===== src/rtl/axi_stream_pkg.sv =====
// Shared types and byte-count helpers for the AXI-Stream header stages.
// Helpers work on a fixed maximum lane count; callers size-cast to their own width.
package axi_stream_pkg;

  localparam int MAX_BYTES = 128;
  localparam int IDX_WD    = $clog2(MAX_BYTES);

  typedef enum logic [1:0] {
    IDLE  = 2'd0,
    BODY  = 2'd1,
    FLUSH = 2'd2
  } state_e;

  // MSB-aligned thermometer: for nbytes lanes, bit nbytes-1 is byte 0.
  function automatic logic [MAX_BYTES-1:0] cnt_to_keep(input int cnt, input int nbytes);
    logic [MAX_BYTES-1:0] keep;
    keep = '0;
    for (int i = 0; i < MAX_BYTES; i++) begin
      if (i < nbytes && i < cnt) keep[IDX_WD'(nbytes - 1 - i)] = 1'b1;
    end
    return keep;
  endfunction

  function automatic int keep_to_count(input logic [MAX_BYTES-1:0] keep);
    int cnt;
    cnt = 0;
    for (int i = 0; i < MAX_BYTES; i++) begin
      if (keep[i]) cnt++;
    end
    return cnt;
  endfunction

  function automatic int clamp_strip(input int len, input int nbytes);
    return (len > nbytes) ? nbytes : len;
  endfunction

endpackage


===== src/rtl/axi_stream_extract_header_if.sv =====
// Bundles the input stream, strip-count, header and payload handshakes of the
// header-extraction stage; slave is the DUT side, master the driving side.
interface axi_stream_extract_header_if #(
  parameter int DATA_WD      = 32,
  parameter int DATA_BYTE_WD = DATA_WD / 8,
  parameter int BYTE_CNT_WD  = $clog2(DATA_BYTE_WD)
);

  logic                    valid_in;
  logic                    ready_in;
  logic [DATA_WD-1:0]      data_in;
  logic [DATA_BYTE_WD-1:0] keep_in;
  logic                    last_in;

  logic                    valid_strip;
  logic                    ready_strip;
  logic [BYTE_CNT_WD:0]    strip_len;

  logic                    valid_hdr;
  logic                    ready_hdr;
  logic [DATA_WD-1:0]      data_hdr;
  logic [DATA_BYTE_WD-1:0] keep_hdr;

  logic                    valid_out;
  logic                    ready_out;
  logic [DATA_WD-1:0]      data_out;
  logic [DATA_BYTE_WD-1:0] keep_out;
  logic                    last_out;
  logic                    empty_pkt;

  modport slave (
    input  valid_in, data_in, keep_in, last_in, valid_strip, strip_len, ready_hdr, ready_out,
    output ready_in, ready_strip, valid_hdr, data_hdr, keep_hdr,
           valid_out, data_out, keep_out, last_out, empty_pkt
  );

  modport master (
    output valid_in, data_in, keep_in, last_in, valid_strip, strip_len, ready_hdr, ready_out,
    input  ready_in, ready_strip, valid_hdr, data_hdr, keep_hdr,
           valid_out, data_out, keep_out, last_out, empty_pkt
  );

endinterface


===== src/rtl/axi_stream_extract_header.sv =====
// Strips a per-packet count of leading bytes into a header beat and re-aligns
// the remaining payload so its first byte lands in the MSB lane.
module axi_stream_extract_header
  import axi_stream_pkg::*;
#(
  parameter int DATA_WD      = 32,
  parameter int DATA_BYTE_WD = DATA_WD / 8,
  parameter int BYTE_CNT_WD  = $clog2(DATA_BYTE_WD)
) (
  input logic                         clk,
  input logic                         rst_n,
  axi_stream_extract_header_if.slave  bus
);

  localparam int            CW       = BYTE_CNT_WD + 1;
  localparam logic [CW-1:0] FULL_CNT = CW'(DATA_BYTE_WD);

  function automatic logic [DATA_WD-1:0] lane_mask(input logic [DATA_BYTE_WD-1:0] keep);
    logic [DATA_WD-1:0] mask;
    for (int i = 0; i < DATA_BYTE_WD; i++) mask[i*8 +: 8] = {8{keep[i]}};
    return mask;
  endfunction

  function automatic logic [DATA_BYTE_WD-1:0] keep_of(input logic [CW-1:0] cnt);
    return DATA_BYTE_WD'(cnt_to_keep(int'(cnt), DATA_BYTE_WD));
  endfunction

  state_e                  r_state;
  logic [CW-1:0]           r_s;
  logic [CW-1:0]           r_flush_cnt;
  logic [DATA_WD-1:0]      r_res;
  logic                    r_valid_hdr;
  logic [DATA_WD-1:0]      r_data_hdr;
  logic [DATA_BYTE_WD-1:0] r_keep_hdr;
  logic                    r_valid_out;
  logic [DATA_WD-1:0]      r_data_out;
  logic [DATA_BYTE_WD-1:0] r_keep_out;
  logic                    r_last_out;
  logic                    r_empty_pkt;

  logic                    w_hdr_free;
  logic                    w_out_free;
  logic                    w_ready_in;
  logic                    w_accept;
  logic [CW-1:0]           w_in_cnt;
  logic [CW-1:0]           w_s_new;
  logic [CW-1:0]           w_s_cur;
  logic [CW-1:0]           w_r_cnt;
  logic [CW-1:0]           w_hdr_cnt;
  logic [CW-1:0]           w_tail_cnt;
  logic [DATA_WD-1:0]      w_din;
  logic [DATA_WD-1:0]      w_shl;
  logic [DATA_WD-1:0]      w_merge;
  state_e                  w_nxt_state;
  logic                    w_ld_out;
  logic [DATA_WD-1:0]      w_ld_data;
  logic [CW-1:0]           w_ld_cnt;
  logic [DATA_BYTE_WD-1:0] w_ld_keep;
  logic                    w_ld_last;
  logic                    w_ld_res;
  logic                    w_ld_hdr;
  logic                    w_ld_empty;

  always_comb begin
    w_hdr_free = !r_valid_hdr || bus.ready_hdr;
    w_out_free = !r_valid_out || bus.ready_out;
    // NOTE: every combinational output is given a default first so no latch is inferred.
    w_ready_in = 1'b0;
    case (r_state)
      IDLE:    w_ready_in = bus.valid_strip && w_hdr_free && w_out_free;
      BODY:    w_ready_in = w_out_free;
      default: w_ready_in = 1'b0;
    endcase
    w_accept   = bus.valid_in && w_ready_in;

    w_in_cnt   = CW'(keep_to_count(MAX_BYTES'(bus.keep_in)));
    w_s_new    = CW'(clamp_strip(int'(bus.strip_len), DATA_BYTE_WD));
    w_s_cur    = (r_state == IDLE) ? w_s_new : r_s;
    w_r_cnt    = FULL_CNT - r_s;
    w_hdr_cnt  = (w_in_cnt < w_s_new) ? w_in_cnt : w_s_new;
    w_tail_cnt = w_in_cnt - w_s_cur;

    // Residual is kept MSB-aligned; merging drops the current beat in behind it.
    w_din      = bus.data_in & lane_mask(bus.keep_in);
    w_shl      = w_din << {w_s_cur, 3'b000};
    w_merge    = r_res | (w_din >> {w_r_cnt, 3'b000});

    w_nxt_state = r_state;
    w_ld_out    = 1'b0;
    w_ld_data   = w_merge;
    w_ld_cnt    = FULL_CNT;
    w_ld_last   = 1'b0;
    w_ld_res    = 1'b0;
    w_ld_hdr    = 1'b0;
    w_ld_empty  = 1'b0;
    case (r_state)
      IDLE: if (w_accept) begin
        w_ld_hdr = (w_s_new != '0);
        if (!bus.last_in) begin
          w_ld_res    = 1'b1;
          w_nxt_state = BODY;
        end else if (w_in_cnt <= w_s_new) begin
          w_ld_empty  = 1'b1;
        end else begin
          w_ld_out    = 1'b1;
          w_ld_data   = w_shl;
          w_ld_cnt    = w_tail_cnt;
          w_ld_last   = 1'b1;
        end
      end
      BODY: if (w_accept) begin
        w_ld_res = 1'b1;
        w_ld_out = 1'b1;
        if (bus.last_in) begin
          if (w_in_cnt <= r_s) begin
            w_ld_cnt    = w_r_cnt + w_in_cnt;
            w_ld_last   = 1'b1;
            w_nxt_state = IDLE;
          end else begin
            w_nxt_state = FLUSH;
          end
        end
      end
      FLUSH: if (w_out_free) begin
        w_ld_out    = 1'b1;
        w_ld_data   = r_res;
        w_ld_cnt    = r_flush_cnt;
        w_ld_last   = 1'b1;
        w_nxt_state = IDLE;
      end
      default: w_nxt_state = IDLE;
    endcase
    w_ld_keep = keep_of(w_ld_cnt);
  end

  // NOTE: sequential state uses non-blocking assignments only, so every register sees pre-edge values.
  always_ff @(posedge clk) begin
    if (!rst_n) begin
      // NOTE: data/keep and residual registers are reset as well so outputs read zero out of reset.
      r_state     <= IDLE;
      r_s         <= '0;
      r_flush_cnt <= '0;
      r_res       <= '0;
      r_valid_hdr <= 1'b0;
      r_data_hdr  <= '0;
      r_keep_hdr  <= '0;
      r_valid_out <= 1'b0;
      r_data_out  <= '0;
      r_keep_out  <= '0;
      r_last_out  <= 1'b0;
      r_empty_pkt <= 1'b0;
    end else begin
      r_state     <= w_nxt_state;
      r_empty_pkt <= w_ld_empty;
      if (w_accept && r_state == IDLE) r_s <= w_s_new;
      if (w_ld_res) begin
        r_res       <= w_shl;
        r_flush_cnt <= w_tail_cnt;
      end
      if (w_ld_hdr) begin
        r_valid_hdr <= 1'b1;
        r_data_hdr  <= w_din & lane_mask(keep_of(w_hdr_cnt));
        r_keep_hdr  <= keep_of(w_hdr_cnt);
      end else if (bus.ready_hdr) begin
        r_valid_hdr <= 1'b0;
      end
      if (w_ld_out) begin
        r_valid_out <= 1'b1;
        r_data_out  <= w_ld_data & lane_mask(w_ld_keep);
        r_keep_out  <= w_ld_keep;
        r_last_out  <= w_ld_last;
      end else if (bus.ready_out) begin
        r_valid_out <= 1'b0;
      end
    end
  end

  assign bus.ready_in    = w_ready_in;
  assign bus.ready_strip = w_accept && (r_state == IDLE);
  assign bus.valid_hdr   = r_valid_hdr;
  assign bus.data_hdr    = r_data_hdr;
  assign bus.keep_hdr    = r_keep_hdr;
  assign bus.valid_out   = r_valid_out;
  assign bus.data_out    = r_data_out;
  assign bus.keep_out    = r_keep_out;
  assign bus.last_out    = r_last_out;
  assign bus.empty_pkt   = r_empty_pkt;

endmodule


===== src/flat_wrapper.sv =====
// flat-port wrapper written by rule: the top's interface ports become plain ports
module axi_stream_extract_header_flat import axi_stream_pkg::*;
#(
  parameter int DATA_WD      = 32,
  parameter int DATA_BYTE_WD = DATA_WD / 8,
  parameter int BYTE_CNT_WD  = $clog2(DATA_BYTE_WD)
)
  (clk, rst_n, bus_valid_in, bus_data_in, bus_keep_in, bus_last_in, bus_valid_strip, bus_strip_len, bus_ready_hdr, bus_ready_out, bus_ready_in, bus_ready_strip, bus_valid_hdr, bus_data_hdr, bus_keep_hdr, bus_valid_out, bus_data_out, bus_keep_out, bus_last_out, bus_empty_pkt);
  axi_stream_extract_header_if #(.DATA_WD(DATA_WD), .DATA_BYTE_WD(DATA_BYTE_WD), .BYTE_CNT_WD(BYTE_CNT_WD)) bus_i ();
  input logic clk;
  input logic rst_n;
  input wire logic [$bits(bus_i.valid_in)-1:0] bus_valid_in;
  input wire logic [$bits(bus_i.data_in)-1:0] bus_data_in;
  input wire logic [$bits(bus_i.keep_in)-1:0] bus_keep_in;
  input wire logic [$bits(bus_i.last_in)-1:0] bus_last_in;
  input wire logic [$bits(bus_i.valid_strip)-1:0] bus_valid_strip;
  input wire logic [$bits(bus_i.strip_len)-1:0] bus_strip_len;
  input wire logic [$bits(bus_i.ready_hdr)-1:0] bus_ready_hdr;
  input wire logic [$bits(bus_i.ready_out)-1:0] bus_ready_out;
  output wire logic [$bits(bus_i.ready_in)-1:0] bus_ready_in;
  output wire logic [$bits(bus_i.ready_strip)-1:0] bus_ready_strip;
  output wire logic [$bits(bus_i.valid_hdr)-1:0] bus_valid_hdr;
  output wire logic [$bits(bus_i.data_hdr)-1:0] bus_data_hdr;
  output wire logic [$bits(bus_i.keep_hdr)-1:0] bus_keep_hdr;
  output wire logic [$bits(bus_i.valid_out)-1:0] bus_valid_out;
  output wire logic [$bits(bus_i.data_out)-1:0] bus_data_out;
  output wire logic [$bits(bus_i.keep_out)-1:0] bus_keep_out;
  output wire logic [$bits(bus_i.last_out)-1:0] bus_last_out;
  output wire logic [$bits(bus_i.empty_pkt)-1:0] bus_empty_pkt;
  assign bus_i.valid_in = bus_valid_in;
  assign bus_i.data_in = bus_data_in;
  assign bus_i.keep_in = bus_keep_in;
  assign bus_i.last_in = bus_last_in;
  assign bus_i.valid_strip = bus_valid_strip;
  assign bus_i.strip_len = bus_strip_len;
  assign bus_i.ready_hdr = bus_ready_hdr;
  assign bus_i.ready_out = bus_ready_out;
  assign bus_ready_in = bus_i.ready_in;
  assign bus_ready_strip = bus_i.ready_strip;
  assign bus_valid_hdr = bus_i.valid_hdr;
  assign bus_data_hdr = bus_i.data_hdr;
  assign bus_keep_hdr = bus_i.keep_hdr;
  assign bus_valid_out = bus_i.valid_out;
  assign bus_data_out = bus_i.data_out;
  assign bus_keep_out = bus_i.keep_out;
  assign bus_last_out = bus_i.last_out;
  assign bus_empty_pkt = bus_i.empty_pkt;
  axi_stream_extract_header #(.DATA_WD(DATA_WD), .DATA_BYTE_WD(DATA_BYTE_WD), .BYTE_CNT_WD(BYTE_CNT_WD)) u_core (.clk(clk), .rst_n(rst_n), .bus(bus_i));
endmodule

===== config.mk =====
export PLATFORM = asap7
export DESIGN_NAME = axi_stream_extract_header_flat
export DESIGN_NICKNAME = d
export VERILOG_FILES = /design/src/rtl/axi_stream_pkg.sv /design/src/rtl/axi_stream_extract_header_if.sv /design/src/rtl/axi_stream_extract_header.sv /design/src/flat_wrapper.sv
export SDC_FILE = /design/constraint.sdc
export NUM_CORES = 1
export LEC_CHECK = 0
export ABC_CLOCK_PERIOD_IN_PS = 655
export BUFFER_PORTS_ARGS = -buffer_cell BUFx4_ASAP7_75t_R
export CAP_MARGIN = 10
export CORE_AREA = 1.5 1.5 20.9 16.3
export CORNER = TC
export CTS_BUF_LIST = BUFx4_ASAP7_75t_R BUFx8_ASAP7_75t_R
export DETAILED_ROUTE_END_ITERATION = 8
export DIE_AREA = 0 0 22.4 17.8
export PLACE_DENSITY = 0.7
export SLEW_MARGIN = 25
export SYNTH_ARGS = -nofsm -noshare
export SYNTH_HDL_FRONTEND = slang
export SYNTH_SLANG_ARGS = --single-unit

===== constraint.sdc =====
# times in ps, capacitances in fF
create_clock -name clk -period 655 [get_ports clk]
set_input_delay 98.25 -clock clk [delete_from_list [all_inputs] [get_ports clk]]
set_output_delay 98.25 -clock clk [all_outputs]
set_load 5 [all_outputs]

===== asap7_excerpts/config.mk =====
# From asap7/config.mk (excerpt)
# The design's config.mk overrides what is set with ?=.
export DONT_USE_CELLS          = *x1p*_ASAP7* *xp*_ASAP7*
export DONT_USE_CELLS          += SDF* ICG*
export MIN_ROUTING_LAYER       ?= M2
export MIN_CLK_ROUTING_LAYER   ?= M4
export MAX_ROUTING_LAYER       ?= M7

===== asap7_excerpts/tech.lef =====
# From asap7/lef/asap7_tech_1x_201209.lef (excerpt)
LAYER M2
  TYPE ROUTING ;
  DIRECTION HORIZONTAL ;
  WIDTH 0.018 ;
  PITCH 0.045 0.036 ;
END M2
LAYER M3
  TYPE ROUTING ;
  DIRECTION VERTICAL ;
  PITCH 0.036 ;
  WIDTH 0.018 ;
END M3
LAYER M4
  TYPE ROUTING ;
  DIRECTION HORIZONTAL ;
  PITCH 0.048 ;
  WIDTH 0.024 ;
END M4
LAYER M5
  TYPE ROUTING ;
  DIRECTION VERTICAL ;
  PITCH 0.048 ;
  WIDTH 0.024 ;
END M5
LAYER M6
  TYPE ROUTING ;
  DIRECTION HORIZONTAL ;
  PITCH 0.064 ;
  WIDTH 0.032 ;
END M6
LAYER M7
  TYPE ROUTING ;
  DIRECTION VERTICAL ;
  PITCH 0.064 ;
  WIDTH 0.032 ;
  TYPE ROUTING ;
  DIRECTION VERTICAL ;
END M7
# From asap7/lef/asap7sc7p5t_28_R_1x_220121a.lef (excerpt)
SITE asap7sc7p5t
  CLASS CORE ;
  SIZE 0.054 BY 0.270 ;
END asap7sc7p5t

===== asap7_excerpts/setRC.tcl =====
# From asap7/setRC.tcl (excerpt)
# kohm/um and fF/um, for estimates until the routed wires are extracted.
set_layer_rc -layer M2 -resistance 4.62311E-02 -capacitance 1.84542E-01
set_layer_rc -layer M3 -resistance 3.63251E-02 -capacitance 1.53955E-01
set_layer_rc -layer M4 -resistance 2.03083E-02 -capacitance 1.89434E-01
set_layer_rc -layer M5 -resistance 1.93005E-02 -capacitance 1.71593E-01
set_layer_rc -layer M6 -resistance 1.18619E-02 -capacitance 1.76146E-01
set_layer_rc -layer M7 -resistance 1.25311E-02 -capacitance 1.47030E-01
set_wire_rc -signal -resistance 3.23151E-02 -capacitance 1.73323E-01
set_wire_rc -clock -resistance 5.13971E-02 -capacitance 1.44549E-01

===== asap7_excerpts/cells.lib =====
/* An excerpt, not the whole library; the values are those that the flow read. It holds, for a
   selection of cell families, the type with the most total area after synthesis of the first run.
   It also covers part of the worst setup path after layout of the first run. Some of that path's
   arcs have their delay table, in full. Where several tables fit an arc's edges, the slowest sets
   its delay; tables that set no delay on this path are left out. Further tables are examples, with
   their first few index points only. All files have the units and conditions of the first. Other
   cells, attributes and tables are omitted. */
/* asap7/lib/NLDM/asap7sc7p5t_AO_RVT_TT_nldm_211120.lib.gz */
library (asap7sc7p5t_AO_RVT_TT_nldm_211120) {
  delay_model : table_lookup;
  capacitive_load_unit (1,ff);
  leakage_power_unit : "1pW";
  time_unit : "1ps";
  voltage_unit : "1V";
  nom_temperature : 25;
  nom_voltage : 0.7;
  operating_conditions (PVT_0P7V_25C) {
    process : 1;
    temperature : 25;
    voltage : 0.7;
  }
  lu_table_template (delay_template_7x7_x1) {
    variable_1 : input_net_transition;
    variable_2 : total_output_net_capacitance;
  }
  power_lut_template (power_template_7x7_x1) {
    variable_1 : input_transition_time;
    variable_2 : total_output_net_capacitance;
  }
  cell (AO32x1_ASAP7_75t_R) {
    area : 0.11664;
    leakage_power () {
      value : 118.948;
    }
    pin (Y) {
      direction : output;
      function : "(A1 * A2 * A3) + (B1 * B2)";
      internal_power () {
        related_pin : "B2";
        when : "(!A1 * !A2 * !A3 * B1)";
        rise_power (power_template_7x7_x1) {
          index_1 ("5, 10, 20");
          index_2 ("0.72, 1.44, 2.88");
          values ( \
            "0.102733, 0.106459, 0.110298", \
            "0.100209, 0.103892, 0.107828", \
            "0.0963359, 0.0990869, 0.101996" \
          );
        }
      }
    }
    pin (A1) {
      direction : input;
      capacitance : 0.502399;
    }
    pin (A2) {
      direction : input;
      capacitance : 0.416872;
    }
    pin (A3) {
      direction : input;
      capacitance : 0.465327;
    }
    pin (B1) {
      direction : input;
      capacitance : 0.443051;
    }
    pin (B2) {
      direction : input;
      capacitance : 0.401133;
    }
  }
  cell (AOI21x1_ASAP7_75t_R) {
    area : 0.11664;
    pin (Y) {
      direction : output;
      function : "(!A1 * !B) + (!A2 * !B)";
      timing () {
        related_pin : "B";
        timing_sense : negative_unate;
        timing_type : combinational;
        when : "(A1 * !A2)";
        cell_fall (delay_template_7x7_x1) {
          index_1 ("5, 10, 20, 40, 80, 160, 320");
          index_2 ("0.36, 0.72, 1.44, 2.88, 5.76, 11.52, 23.04");
          values ( \
            "5.66255, 6.61559, 8.50153, 12.1318, 19.261, 33.4237, 61.4772", \
            "7.20458, 8.33107, 10.2108, 13.9394, 21.1245, 35.29, 63.1798", \
            "9.29622, 10.8268, 13.32, 17.3159, 24.5138, 38.6495, 66.651", \
            "12.1319, 14.1958, 17.6991, 23.159, 31.7754, 45.9512, 73.7929", \
            "15.9794, 18.7919, 23.5678, 31.1132, 42.687, 60.04, 88.3349", \
            "21.3126, 25.0905, 31.4873, 41.7535, 57.5629, 81.4215, 116.768", \
            "28.3117, 33.3363, 41.7719, 55.6859, 77.2908, 110.072, 158.361" \
          );
        }
      }
    }
    pin (A1) {
      direction : input;
      capacitance : 1.11252;
    }
    pin (A2) {
      direction : input;
      capacitance : 0.963289;
    }
    pin (B) {
      direction : input;
      capacitance : 1.13437;
    }
  }
}
/* asap7/lib/NLDM/asap7sc7p5t_SEQ_RVT_TT_nldm_220123.lib */
library (asap7sc7p5t_SEQ_RVT_TT_nldm_220123) {
  power_lut_template (passive_power_template_7x1) {
    variable_1 : input_transition_time;
  }
  cell (DFFHQNx1_ASAP7_75t_R) {
    area : 0.2916;
    leakage_power () {
      value : 229.737;
    }
    pin (QN) {
      direction : output;
      function : "IQN";
    }
    pin (CLK) {
      direction : input;
      capacitance : 0.474736;
      internal_power () {
        when : "(!D * !QN)";
        fall_power (passive_power_template_7x1) {
          index_1 ("5, 10");
          values ( \
            "0.573837, 0.570405" \
          );
        }
      }
    }
    pin (D) {
      direction : input;
      capacitance : 0.558822;
    }
    ff (IQN,IQNN) {
      clocked_on : "CLK";
      next_state : "!D";
    }
  }
}
/* asap7/lib/NLDM/asap7sc7p5t_SIMPLE_RVT_TT_nldm_211120.lib.gz */
library (asap7sc7p5t_SIMPLE_RVT_TT_nldm_211120) {
  lu_table_template (delay_template_7x7_x1) {
    variable_1 : input_net_transition;
    variable_2 : total_output_net_capacitance;
  }
  cell (AND2x2_ASAP7_75t_R) {
    area : 0.08748;
    leakage_power () {
      value : 149.786;
    }
    pin (Y) {
      direction : output;
      function : "(A * B)";
    }
    pin (A) {
      direction : input;
      capacitance : 0.483326;
    }
    pin (B) {
      direction : input;
      capacitance : 0.526322;
    }
  }
  cell (AND3x1_ASAP7_75t_R) {
    area : 0.08748;
    pin (Y) {
      direction : output;
      function : "(A * B * C)";
      timing () {
        related_pin : "C";
        timing_sense : positive_unate;
        timing_type : combinational;
        cell_rise (delay_template_7x7_x1) {
          index_1 ("5, 10, 20, 40, 80, 160, 320");
          index_2 ("0.72, 1.44, 2.88, 5.76, 11.52, 23.04, 46.08");
          values ( \
            "23.3016, 27.0503, 33.5195, 45.324, 68.1895, 113.614, 204.341", \
            "24.2844, 28.0267, 34.4878, 46.3021, 69.1707, 114.61, 205.326", \
            "26.0358, 29.7683, 36.2138, 48.0218, 70.8849, 116.319, 207.043", \
            "28.9377, 32.7618, 39.3041, 51.1692, 74.0579, 119.489, 210.214", \
            "33.3822, 37.2865, 43.9505, 56.0574, 79.0223, 124.483, 215.224", \
            "39.6781, 43.7865, 50.6245, 62.7533, 85.8418, 131.498, 222.377", \
            "48.1156, 52.6303, 59.9047, 72.4038, 95.6326, 141.312, 232.267" \
          );
        }
      }
    }
    pin (A) {
      direction : input;
      capacitance : 0.589755;
    }
    pin (B) {
      direction : input;
      capacitance : 0.553015;
    }
    pin (C) {
      direction : input;
      capacitance : 0.55229;
    }
  }
  cell (NAND2x1_ASAP7_75t_R) {
    area : 0.08748;
    leakage_power () {
      value : 91.2355;
    }
    pin (Y) {
      direction : output;
      function : "(!A) + (!B)";
    }
    pin (A) {
      direction : input;
      capacitance : 0.990183;
    }
    pin (B) {
      direction : input;
      capacitance : 0.990331;
    }
  }
}

## Word level (Yosys, flattened, before mapping)

Index checks and enable logic that the tools add are counted.

| operators by class | value |
|---|---|
| add/sub/neg operators | 6 |
| magnitude comparators | 12 |
| eq/ne operators | 7 |
| shifts and indexed selects | 2 |
| multiplexer cells | 64 |
| bitwise operators | 4 |
| reduce and logical (&&, ||, !) cells | 14 |

Operators by type and width:

| cell | number |
|---|---|
| $mux W32 | 4 |
| $and A32 B32 Y32 | 3 |
| $pmux W32 S2 | 1 |
| $mux W3 | 12 |
| $mux W1 | 34 |
| $or A32 B32 Y32 | 1 |
| $shl A32 B6 Y32 | 1 |
| $shr A32 B6 Y32 | 1 |
| $mux W2 | 7 |
| $lt A1 B3 Y1 const A | 4 |
| $lt A2 B3 Y1 const A | 4 |
| $pmux W3 S3 | 1 |
| $le A3 B3 Y1 | 2 |
| $ne A2 B1 Y1 const B | 3 |
| $pmux W1 S3 | 2 |
| $pmux W2 S3 | 1 |
| $reduce_and A5 Y1 | 1 |
| $logic_and A1 B1 Y1 | 4 |
| $ne A2 B2 Y1 const B | 2 |
| $pmux W1 S2 | 2 |
| $reduce_and A4 Y1 | 1 |
| $reduce_bool A2 Y1 | 2 |
| $add A2 B1 Y3 const B | 1 |
| $add A3 B2 Y3 const B | 1 |
| other kinds (12) | 14 |

| word-level totals | value |
|---|---|
| bits in registers | 116 |
| input bits | 46 |
| output and inout port bits | 78 |
| logic and storage cells | 121 |

## Logic depth before layout (Yosys ltp)

Gate-level depths: netlist of the first run.

| depth | value |
|---|---|
| depth after elaboration | 15 |
| gate-level depth with buffers | 17 |
| gate-level depth less buffers | 13 |

## Worst setup path after synthesis of the first run

Ideal clock, no wire load.

| timing path | value |
|---|---|
| path type | input to register |
| start point | input bus_strip_len[2] |
| end point | register u_core.r_data_out[14] (netlist: u_core.bus.data_out[14]) |
| setup time | 20.6 ps |
| arrival | 542.1 ps |
| data required time | 634.4 ps |
| setup slack | 92.3 ps |
| stages | 16 |
| path buffers | 3 |
| cell sequence | INVx1 NAND2x1 AOI21x1 BUFx2 BUFx2 NAND2x1 FAx1 XOR2x2 AND3x1 OA211x2 AO21x1 OA22x2 AO21x1 BUFx3 AOI21x1 AO32x1 |

| between the ends | value |
|---|---|
| longest elaborated chain between the ends | 11 |
| elaborated cells between the ends (all ways) | 21 |
| classes of those cells | 1 x add/sub; 3 x order compare; 1 x shift; 15 x mux; 1 x bitwise |

Ends and longest elaborated chain:

| element | RTL line | RTL |
|---|---|---|
| start, declared | flat_wrapper.sv:17 | `input wire logic [$bits(bus_i.strip_len)-1:0] bus_strip_len;` |
| $gt A3 B3 Y1 | axi_stream_pkg.sv:34 | `return (len > nbytes) ? nbytes : len;` |
| $mux W3 * | axi_stream_pkg.sv:34 |  |
| $mux W3 | axi_stream_extract_header.sv:78 | `w_s_cur = (r_state == IDLE) ? w_s_new : r_s;` |
| $sub A3 B3 Y3 | axi_stream_extract_header.sv:81 | `w_tail_cnt = w_in_cnt - w_s_cur;` |
| $mux W3 | axi_stream_extract_header.sv:102 | `end else if (w_in_cnt <= w_s_new) begin` |
| $mux W3 | axi_stream_extract_header.sv:99 | `if (!bus.last_in) begin` |
| $mux W3 | axi_stream_extract_header.sv:97 | `IDLE: if (w_accept) begin` |
| $pmux W3 S3 | axi_stream_extract_header.sv:96 | `case (r_state)` |
| $lt A2 B3 Y1 | axi_stream_pkg.sv:19 | `if (i < nbytes && i < cnt) keep[IDX_WD'(nbytes - 1 - i)] = 1'b1;` |
| $mux W1 | axi_stream_pkg.sv:19 |  |
| $and A32 B32 Y32 | axi_stream_extract_header.sv:169 | `r_data_out <= w_ld_data & lane_mask(w_ld_keep);` |
| end signal, assigned | axi_stream_extract_header.sv:169 |  |
| end, declared | axi_stream_extract_header.sv:36 | `logic [DATA_WD-1:0] r_data_out;` |

Mark *: on every way between the ends. The rest lies on a longest branch, timed or not.
A chain may end at the register's enable or synchronous reset.

## Worst setup path in the final report of the first run

| timing path | value |
|---|---|
| start point | register u_core.r_state[0] |
| end point | register u_core.r_data_out[12] (netlist: u_core.bus.data_out[12]) |

| between the ends | value |
|---|---|
| longest elaborated chain between the ends | 10 |
| elaborated cells between the ends (all ways) | 23 |
| classes of those cells | 1 x add/sub; 1 x order compare; 2 x eq/ne; 1 x shift; 15 x mux; 1 x bitwise; 2 x reduce/logical |

Ends and longest elaborated chain:

| element | RTL line | RTL |
|---|---|---|
| start, declared | axi_stream_extract_header.sv:28 | `state_e r_state;` |
| start signal, assigned | axi_stream_extract_header.sv:153 | `r_state <= w_nxt_state;` |
| $logic_not A2 Y1 | axi_stream_extract_header.sv:69, axi_stream_extract_header.sv:78, axi_stream_extract_header.sv:96 |  |
| $mux W3 | axi_stream_extract_header.sv:78 |  |
| $sub A3 B3 Y3 | axi_stream_extract_header.sv:81 |  |
| $mux W3 | axi_stream_extract_header.sv:102 |  |
| $mux W3 | axi_stream_extract_header.sv:99 |  |
| $mux W3 | axi_stream_extract_header.sv:97 |  |
| $pmux W3 S3 | axi_stream_extract_header.sv:96 |  |
| $lt A2 B3 Y1 | axi_stream_pkg.sv:19 |  |
| $mux W1 | axi_stream_pkg.sv:19 |  |
| $and A32 B32 Y32 | axi_stream_extract_header.sv:169 |  |

Several ways; a longest one is shown, not always the timed one.

## Cells and area after synthesis of the first run, for the excerpt's cell types

Cells by type:

| library cell | number | total area (um^2) |
|---|---|---|
| DFFHQNx1 | 116 | 33.826 |
| AO32x1 | 72 | 8.398 |
| AND2x2 | 87 | 7.611 |
| NAND2x1 | 64 | 5.599 |
| AND3x1 | 62 | 5.424 |
| AOI21x1 | 23 | 2.683 |
| types not in the excerpt (36) | 541 | 50.301 |
| all cells | 965 | 113.841 |

## Worst setup path after layout of the first run, arc by arc

With extracted wires. A load is pins plus wire; the timer also models wire resistance, so a delay can differ from the table's value at that load.

| launch | value |
|---|---|
| path type | register to register |
| launch clock arrival | 80.2 ps |

Arc by arc:

| library cell | arc | edge in and out | wire delay to the input (ps) | input transition (ps) | load (fF) | arc delay (ps) |
|---|---|---|---|---|---|---|
| DFFHQNx1 | CLK to QN | rise to rise | 0.0 | 17.4 | 8.67 | 88.6 |
| AND2x2 | A to Y | rise to rise | 0.6 | 88.7 | 8.07 | 47.4 |
| AND3x1 | C to Y | rise to rise | 2.4 | 44.1 | 3.51 | 42.3 |
| AOI21x1 | B to Y | rise to fall | 0.2 | 38.3 | 1.85 | 18.8 |
| FAx1 | A to CON | fall to rise | 0.0 | 27.6 | 0.87 | 27.1 |
| XOR2x2 | A to Y | rise to fall | 0.0 | 37.5 | 1.81 | 34.7 |
| AND3x1 | C to Y | fall to fall | 0.1 | 13.4 | 1.72 | 21.8 |
| OA211x2 | A1 to Y | fall to fall | 0.1 | 15.4 | 0.67 | 32.1 |
| AO21x1 | B to Y | fall to fall | 0.1 | 12.8 | 0.72 | 22.8 |
| OA22x2 | B1 to Y | fall to fall | 0.0 | 10.3 | 4.05 | 33.0 |
| AO21x1 | B to Y | fall to fall | 1.3 | 22.6 | 9.49 | 54.5 |
| AOI21x1 | A2 to Y | fall to rise | 1.1 | 73.3 | 6.23 | 48.5 |
| AO32x1 | A2 to Y | rise to rise | 2.0 | 69.2 | 0.66 | 34.4 |

| end of the path | value |
|---|---|
| arrival | 594.3 ps |
| data required time | 721.2 ps |
| setup slack | 127.0 ps |

==> flow_summary_export.csv, run 1 <==
group,metric,value,unit
run_status,outcome,"finished clean",
synthesis,yosysTopAreaCell,"DFFHQNx1",
cells_and_area,n_fill_cell,1440,
cells_and_area,utilization,45.8,%
synthesis,synthArstFlopShare,0,%
critical_path,critical_path_buf_inv_count,0,
floorplan,dieArea,399,um^2
grt,grt_overflow,0,
cells_and_area,stdcell_area,129,um^2
synthesis,synthTopCellsByArea,"DFFHQNx1 30%, AO32x1 7.4%, AND2x2 6.7%",
floorplan,ios,124,
floorplan,dieHeight,17.8,um
cts,cts_tree,"done",
synthesis,yosysWarnings,1,
sta,tns,0,ps
cts,clk_latency,81,ps
critical_path,crit_family,"compound AO/OA/AOI/OAI gates",
pwr,power_per_cell_area,4870,nW/um^2
synthesis,synth_nets,1013,
pwr,totalPowerFinal,0.000629,W
sta,slew_headroom,36.0,%
cells_and_area,multiInputGateArea,68.0,um^2
run,max_cap_viol_count,0,
critical_path,cp_max_fo,11,
cells_and_area,fin_nets,1091,
grt,grt_use_total,9.99,%
synthesis,synth-seq-cells,116,
floorplan,core,283,um^2
critical_path,crit_path_end_kind,"register",
cells_and_area,layout-drive-gt1-share,37.1,%
cts,post-cts-setup-buffers,0,
cts,clock-sinks,116,
route,wire_per_inst,2.91,um
route,drt_iter0_drc,307,
cts,cts_hold_buf,0,
route,drt_first_pass_iters,4,
sta,finalCriticalPeriod,528,ps
place,place.gp.congestion,0.609,
cells_and_area,n_antenna_cell,0,
route,routed_wirelength,3390,um
cts,clockBufferDepth,2,
grt,grt_pass1_vias,8491,
synthesis,synth_cells,965,
place,io_buffers,123,
route,viasPerCell,8.61,
route,drc,0,
synthesis,synth_top_area_share,29.7,%
sta,fmax,1890,MHz
critical_path,startpoint_type,"register",
cells_and_area,syn_to_final_growth,13.6,%
pwr,p_leak,127,nW
pwr,vdd_ir_drop_max,1.42,mV
sta,finClkSkew,4.29,ps
synthesis,netlist_area,114,um^2
critical_path,worstPathCellList,"AND2x2 -> AND3x1 -> AOI21x1 -> FAx1 -> XOR2x2 -> AND3x1 -> OA211x2 -> AO21x1 -> OA22x2 -> AO21x1 -> AOI21x1 -> AO32x1",
cts,clockRootBuffer,"BUFx4",
sta,slew_violations,0,
floorplan,std_cell_rows,54,
cells_and_area,ff_latch_area,33.8,um^2
synthesis,synth_ff_type,"DFFHQNx1",
min_path,hold_class,"reg -> reg",
place,placed_cell_area,125,um^2
cts,cts_made_buffers,17,
sta,fin_crit_sh,80.6,%
critical_path,path_class,"reg -> reg",
grt,grt_pass1_wl,5000,um
grt,grt_max_degree,94,
cts,clkTransAtPathRegs,18,ps
sta,setup_viol,0,
critical_path,cpPeakStageDelay,89,ps
floorplan,initial_core_util,40.3,%
cts,cts_resized,0,
critical_path,worst_ep_required_time,721,ps
floorplan,die_w,22.4,um
critical_path,cp.arrival,594,ps
route,via_count,10000,
route,postRouteAntennaNets,0,
sta,worstMarginPinSlew,205,ps
synthesis,avgSynthCellArea,0.118,um^2
synthesis,synth_cell_types,42,
sta,hold_violations,0,
sta,rsz0062_at_grt,"no",
critical_path,cp_slowest_cell,"DFFHQNx1",
synthesis,ys_seq_area_share,29.7,%
cts,htreeDepth,4,
place,dp_hpwl,2550,um
==> path summary, 6_finish.rpt <==
kind | startpoint | endpoint | slack [ps] | depth (start not counted)
setup / recovery | u_core.r_state[0] | u_core.bus.data_out[12] | 127 | 12
hold reg to reg | u_core.bus.keep_out[3] | u_core.bus.keep_out[3] | 52 | 1
setup reg to reg | u_core.r_state[0] | u_core.bus.data_out[12] | 127 | 12
hold / removal | u_core.bus.keep_out[3] | u_core.bus.keep_out[3] | 52 | 1
==> cell families (layout without fill, tap and decap cells) <==
group	after synthesis	count (layout)	share of synthesized area, %
AOI/OAI and AO/OA	346	346	35.8
adders and majority gates	4	4	0.589
DFF	116	116	29.7
buffers and inverters	209	300	10.5
xor gates and xnor gates	9	9	1.27
and+or+nand+nor	281	281	22.1
==> per-stage QoR <==
step | hold slack, ps | setup slack, ps | cells
5_1_grt | 52.0 | 115 | 1164
4_1_cts | 53.1 | 134 | 1164
3_5_place_dp | 52.7 | 52.2 | 1132
3_3_place_gp | 52.4 | 57.1 | 1132
2_1_floorplan | 50.5 | 92.3 | 965
6_report | 52.3 | 127 | 1164
==> cells in the mapped netlist, types with 5 or more instances <==
| library cell | number |
|---|---|
| AND2x2 | 87 |
| AND3x1 | 62 |
| AND4x1 | 13 |
| AO21x1 | 79 |
| AO221x1 | 10 |
| AO222x2 | 6 |
| AO32x1 | 72 |
| AOI211x1 | 9 |
| AOI21x1 | 23 |
| AOI221x1 | 6 |
| AOI22x1 | 6 |
| BUFx2 | 71 |
| BUFx6f | 5 |
| DFFHQNx1 | 116 |
| INVx1 | 127 |
| NAND2x1 | 64 |
| NOR2x1 | 15 |
| OA211x2 | 47 |
| OA21x2 | 34 |
| OA22x2 | 9 |
| OAI21x1 | 15 |
| OAI22x1 | 17 |
| OR2x2 | 14 |
| OR3x1 | 18 |
| XNOR2x2 | 7 |
==> registers in the layout (all words and copies together) (netlist names), 2 cells and up <==
signal               count
u_core.r_state           2
u_core.bus.data_out     32
u_core.bus.keep_out      4
u_core.r_res            32
u_core.bus.keep_hdr      4
u_core.r_flush_cnt       3
u_core.r_s               3
u_core.bus.data_hdr     32
==> where the power goes <==
| part | switching, W | internal, W | total, W |
|---|---|---|---|
| registers | 0.00000689 | 0.000227 | 0.000234 |
| clock network | 0.000101 | 0.000106 | 0.000206 |
| logic | 0.000111 | 0.0000781 | 0.000189 |
| total | 0.000219 | 0.000411 | 0.000629 |
==> metal layers <==
layer,wire [um],global-route usage (%)
M5,147,3.03
M4,562,4.73
M7,0,0
M3,1460,17.4
M2,1220,24.1
M6,0,0
==> area by class of cell <==
cell class | count | area share, %
inverters | 128 | 4.34
clock buffers | 19 | 2.51
well taps | 108 | 2.43
flip-flops and latches | 116 | 26.2
repair buffers | 140 | 10.9
multi-input cells | 640 | 52.6
clock inverters | 13 | 1.10
==> placed cells by master (no fill, tap or decap), types with 3 or more instances in the layout <==
cell type / n
AO22x1: 4
BUFx3: 17
AOI21x1: 23
AO32x1: 72
BUFx8: 18
OAI21x1: 15
DFFHQNx1: 116
OR3x1: 18
INVx1: 127
AND2x2: 87
AOI221x1: 6
OA211x2: 47
AO33x2: 4
OA22x2: 9
OAI22x1: 17
AO21x1: 79
INVx5: 3
BUFx4: 124
NOR2x1: 15
AOI211x1: 9
INVx4: 4
AND4x1: 13
NAND2x1: 64
OR2x2: 14
OA222x2: 3
AND3x1: 62
OA21x2: 34
XNOR2x2: 7
INVx3: 3
AO221x1: 10
AO222x2: 6
AOI22x1: 6
Note: power is estimated with default switching activity, not from simulation.
==> inputs of run 2 (changes only) <==
Settings changed: ABC_CLOCK_PERIOD_IN_PS 655 to 510.
Clock period 655 ps to 510 ps, I/O delays scaled along.
==> flow_summary_export.csv, run 2 (same netlist as run 1, synthesis figures left out) <==
group,metric,value,unit
run_status,outcome,"finished clean",
grt,grt_pass1_wl,5000,um
grt,use_m4,4.56,%
floorplan,initial_core_util,40.3,%
route,viasPerCell,8.41,
cts,clockRootBuffer,"BUFx4",
floorplan,die_w,22.4,um
critical_path,startpoint_type,"register",
cells_and_area,syn_to_final_growth,16.5,%
floorplan,std_cell_rows,54,
cts,cts_resized,0,
place,dp_hpwl,2570,um
route,wire_per_inst,2.82,um
grt,grt_pass1_vias,8745,
grt,grt.m3_usage,17.9,%
cts,clk_latency,81,ps
cells_and_area,n_fill_cell,1443,
cells_and_area,layout-drive-gt1-share,39.3,%
cells_and_area,layoutNonFillerInstCount,1197,
cells_and_area,multiInputGateArea,68.1,um^2
cts,post-cts-setup-buffers,0,
pwr,power_per_cell_area,6170,nW/um^2
cells_and_area,n_antenna_cell,0,
cts,clock-sinks,116,
critical_path,critical_path_buf_inv_count,1,
route,postRouteAntennaNets,0,
cells_and_area,final_common_cell,"BUFx4",
place,pre_cts_ws,-3.36,ps
sta,finalCriticalPeriod,474,ps
critical_path,rrSetupSlack,36,ps
run,max_cap_viol_count,0,
critical_path,worstPathCellList,"AND2x2 -> AND3x1 -> AOI21x1 -> FAx1 -> XOR2x2 -> AND3x1 -> OA211x2 -> AO21x1 -> OA22x2 -> AO21x1 -> BUFx6f -> AO222x2 -> AOI21x1",
cts,clockBufferDepth,2,
cts,cts_made_buffers,17,
critical_path,worst_ep_required_time,574,ps
cells_and_area,fin_nets,1124,
cells_and_area,ff_latch_area,33.8,um^2
route,drt_iter0_drc,360,
pwr,p_leak,133,nW
grt,grt_max_degree,66,
critical_path,cpPeakStageDelay,71,ps
cells_and_area,layout_common_cells,"127 x BUFx4, 126 x INVx1, 116 x DFFHQNx1",
sta,fmax,2110,MHz
sta,fin_crit_sh,93.0,%
critical_path,crit_family,"compound AO/OA/AOI/OAI gates",
sta,hold_violations,0,
place,dp.cells,1165,
grt,top_usage_layer,"M2",
cts,cts_tree,"done",
floorplan,dieHeight,17.8,um
cts,cts_hold_buf,0,
floorplan,dieArea,399,um^2
sta,worstMarginPinSlew,170,ps
place,place.gp.congestion,0.600,
sta,finClkSkew,4.88,ps
sta,tns,0,ps
cts,htreeDepth,4,
critical_path,crit_path_end_kind,"register",
sta,slew_headroom,46.9,%
route,routed_wirelength,3370,um
grt,grt_use_total,9.95,%
cts,clkTransAtPathRegs,17,ps
floorplan,core,283,um^2
min_path,hold_class,"in -> reg",
critical_path,cp_max_fo,9,
route,via_count,10100,
grt,grt_overflow,0,
route,drc,0,
critical_path,path_class,"reg -> reg",
route,drt_first_pass_iters,6,
floorplan,ios,124,
sta,setup_viol,0,
grt,grtUsagem2,24.0,%
sta,slew_violations,0,
place,io_buffers,123,
critical_path,cp.arrival,539,ps
sta,rsz0062_at_grt,"no",
critical_path,cp_slowest_cell,"DFFHQNx1",
sta,worst_slack,35.5,ps
pwr,vdd_ir_drop_max,2.10,mV
run 2: changes by cell type in the layout (fill, tap and decap cells not counted), moves of 3 or more:
cell / previous run / this run
INVx2: 1 / 6
BUFx3: 17 / 43
BUFx6f: 0 / 7
BUFx4: 124 / 127
INVx3: 3 / 0
run 2: worst min-delay path, delay by kind of cell:
family / cells / cell delay, ps
and+or+nand+nor: 1 / 9
buffers and inverters: 1 / 20
AOI/OAI and AO/OA: 1 / 22
run 2: cell type report:
class / count / share of cell area [%]
Sequential cell: 116 / 25.5
Inverter: 128 / 4.24
Clock buffer: 24 / 2.95
Clock inverter: 8 / 0.451
Timing Repair Buffer: 173 / 13.1
Multi-Input combinational cell: 640 / 51.4
Tap cell: 108 / 2.38
run 2: worst paths after layout:
| check | cells past startpoint | startpoint | to |
|---|---|---|---|
| worst max register to register | 13 | u_core.r_state[1] | u_core.bus.data_out[17] |
| worst min register to register | 1 | u_core.bus.keep_out[3] | u_core.bus.keep_out[3] |
| worst min-delay path | 3 | bus_ready_hdr | u_core.bus.valid_hdr |
| worst max-delay path | 13 | u_core.r_state[1] | u_core.bus.data_out[17] |
run 2: power by group:
part | internal, W | switching (W) | leakage (nW) | total (W)
combinational | 0.000109 | 0.000144 | 101 | 0.000253
sequential | 0.000292 | 0.00000919 | 25.6 | 0.000301
clock | 0.000151 | 0.000113 | 5.89 | 0.000264
run 2: layer usage:
metal,routed length (um),part of all wire [%]
M5,106,3.1
M2,1250,37
M3,1490,44
M6,0,0
M4,519,15
M7,0,0
run 2: metrics by stage:
step	instance area (um^2)	total power (W)	utilization [%]	hold WS (ps)
6_report	133	0.000818	46.9	34.8
5_1_grt	133	0.000838	46.9	31.3
4_1_cts	133	0.000816	46.9	33.1
3_5_place_dp	128	0.000560	45.3	52.3
3_3_place_gp	128	0.000559	45.3	52.0
2_1_floorplan	114	0.000503	-	50.5
==> inputs of run 3 (changes only) <==
Settings changed: ABC_AREA set to 1, CORE_AREA 1.5 1.5 20.9 16.3 to 1.5 1.5 21.6 16.8, DIE_AREA 0 0 22.4 17.8 to 0 0 23.1 18.3.
==> flow_summary_export.csv, run 3 <==
group,metric,value,unit
run_status,outcome,"finished clean",
synthesis,yosysWarnings,1,
floorplan,dieHeight,18.3,um
route,routed_wirelength,3250,um
min_path,min_path_cells,3,
place,pre_cts_ws,21.8,ps
route,viasPerCell,7.52,
floorplan,die_w,23.1,um
sta,worst_slack,67.9,ps
sta,tns,0,ps
grt,grt_pass1_vias,8865,
sta,fmax,2260,MHz
pwr,internal_power,0.000540,W
cts,htreeDepth,4,
floorplan,core,304,um^2
synthesis,synth_top_area_share,27.6,%
route,drt_first_pass_iters,4,
min_path,hold_end,"u_core.bus.valid_hdr",
place,dp_hpwl,2500,um
cells_and_area,fin_nets,1251,
sta,worstMarginPinSlew,175,ps
pwr,power_per_cell_area,5950,nW/um^2
critical_path,startpoint_type,"register",
critical_path,worst_ep_required_time,569,ps
cts,clk_latency,80,ps
cts,clock-sinks,116,
cells_and_area,layoutNonFillerInstCount,1328,
cells_and_area,n_antenna_cell,0,
route,via_count,9992,
cts,cts_resized,0,
grt,grt_use_total,9.17,%
cts,cts_hold_buf,0,
cts,clockRootBuffer,"BUFx4",
place,dp.cells,1296,
synthesis,synth-seq-cells,116,
sta,slew_violations,0,
min_path,hold_class,"in -> reg",
grt,grt_max_degree,59,
synthesis,synthArstFlopShare,0,%
critical_path,rr_endpoint,"u_core.bus.data_out[15]",
route,wire_per_inst,2.44,um
synthesis,synthTopCellsByArea,"DFFHQNx1 28%, NAND2x1 8.6%, AO21x1 8.1%",
run,max_cap_viol_count,0,
grt,grt_overflow,0,
synthesis,synth_nets,1136,
cts,post-cts-setup-buffers,0,
synthesis,netlist_top_cells_count,"156 x INVx1, 120 x NAND2x1, 116 x DFFHQNx1, 114 x AO21x1, 91 x NOR2x1",
synthesis,netlist_area,122,um^2
sta,fin_crit_sh,86.7,%
synthesis,ys_seq_area_share,27.6,%
synthesis,synth_cell_types,33,
synthesis,yosysTopAreaCell,"DFFHQNx1",
grt,grt_pass1_wl,4910,um
sta,setup_viol,0,
synthesis,yosysMostFrequentCell,"INVx1",
critical_path,path_class,"reg -> reg",
floorplan,std_cell_rows,56,
critical_path,ff2ff_path_depth,12,
synthesis,avgSynthCellArea,0.113,um^2
pwr,swShare,35.8,%
min_path,hp-start,"bus_ready_hdr",
route,postRouteAntennaNets,0,
sta,finClkSkew,4.59,ps
critical_path,crit_path_end_kind,"register",
cells_and_area,layout_common_cells,"154 x INVx1, 124 x BUFx4, 120 x NAND2x1",
pwr,p_comb_share,34.0,%
floorplan,dieArea,423,um^2
cts,cts_tree,"done",
pwr,p_clk_share,30.1,%
sta,finalCriticalPeriod,442,ps
sta,rsz0062_at_grt,"no",
pwr,seqPwrFrac,35.9,%
sta,hold_violations,0,
cts,clockBufferDepth,2,
cts,cts_made_buffers,17,
cells_and_area,layout-drive-gt1-share,32.8,%
floorplan,ios,124,
place,place.gp.congestion,0.599,
sta,slew_headroom,45.2,%
critical_path,cp_max_fo,10,
pwr,p_leak,140,nW
pwr,vdd_ir_drop_max,2.24,mV
critical_path,rrSetupSlack,68,ps
cells_and_area,final_common_cell,"INVx1",
synthesis,synth_ff_type,"DFFHQNx1",
critical_path,r2r-start,"u_core.r_s[1]",
synthesis,synth_cells,1088,
route,drc,0,
pwr,power.switching,0.000301,W
cells_and_area,syn_to_final_growth,15.5,%
floorplan,initial_core_util,40.3,%
route,drt_iter0_drc,256,
critical_path,cp.arrival,501,ps
cts,clkTransAtPathRegs,16,ps
place,io_buffers,123,
## run 3: changes by cell type after synthesis, sizes merged, moves of 35 or more
cell / delta
AO21: +35
OA21: +52
NAND2: +59
AND3: -45
NOR2: +77
AOI21: +55
AO32: -51
## run 3: stage by stage
| stage | hold slack [ps] | power, W | cell area, um^2 | utilization (%) |
|---|---|---|---|---|
| finish | 34.9 | 0.000841 | 141 | 46.6 |
| global route | 29.6 | 0.000864 | 141 | 46.6 |
| CTS | 31.2 | 0.000841 | 141 | 46.6 |
| detailed placement | 67.1 | 0.000595 | 137 | 45.2 |
| global placement | 66.3 | 0.000594 | 137 | 45.2 |
| floorplan | 64.4 | 0.000539 | 122 | - |
## run 3: final cells by class
type / count / area, um^2
multi-input cells: 746 / 76.5
repair buffers: 162 / 16.4
flip-flops and latches: 116 / 33.8
inverters: 160 / 7.09
fillers: 1595 / 162
clock buffers: 19 / 3.25
well taps: 112 / 3.27
clock inverters: 13 / 1.01
## run 3: worst max path at each step
stage,start,endpoint,slack (ps),cells after the start
6_report,u_core.r_s[1],u_core.bus.data_out[15],68,12
3_3_place_gp,bus_keep_in[0],u_core.bus.data_out[0],26,17
4_1_cts,u_core.r_s[1],u_core.bus.data_out[15],75,12
5_1_grt,u_core.r_s[1],u_core.bus.data_out[14],58,12
2_1_floorplan,u_core.r_state[1],u_core.bus.keep_out[3],35,13
3_5_place_dp,bus_keep_in[0],u_core.bus.data_out[2],22,17
## run 3: power by group through the flow
| stage | Combinational (W) | Sequential, W | Clock (W) |
|---|---|---|---|
| floorplan | 0.000230 | 0.000309 | 0 |
| global route | 0.000297 | 0.000303 | 0.000264 |
| global placement | 0.000283 | 0.000311 | 0 |
| CTS | 0.000285 | 0.000302 | 0.000254 |
| finish | 0.000286 | 0.000302 | 0.000253 |
| detailed placement | 0.000284 | 0.000311 | 0 |
## run 3: worst max-delay path: stages (launching register included)
cell      delay (ps)
DFFHQNx1          92
AND2x2            45
NOR2x1            31
FAx1              36
XOR2x2            33
XOR2x2            34
NOR3x1            16
OAI21x1           16
OAI21x1           20
INVx2             31
BUFx3             37
OAI21x1           14
AOI21x1           14
## run 3: layer usage
metal | part of all wire (%) | routed length (um) | track usage, %
M2 | 39 | 1270 | 22.6
M3 | 46 | 1500 | 16.9
M4 | 11 | 361 | 2.95
M5 | 3.3 | 107 | 2.37
M6 | 0 | 0 | 0
M7 | 0 | 0 | 0
## run 3: logic make-up after synthesis
group           after synthesis  share of synthesized area [%]
flops                       116                           27.6
buf+inv                     226                           9.88
compound gates              404                           36.0
simple gates                331                           25.0
xor+xnor                      9                           1.19
fa+ha+maj                     2                          0.333
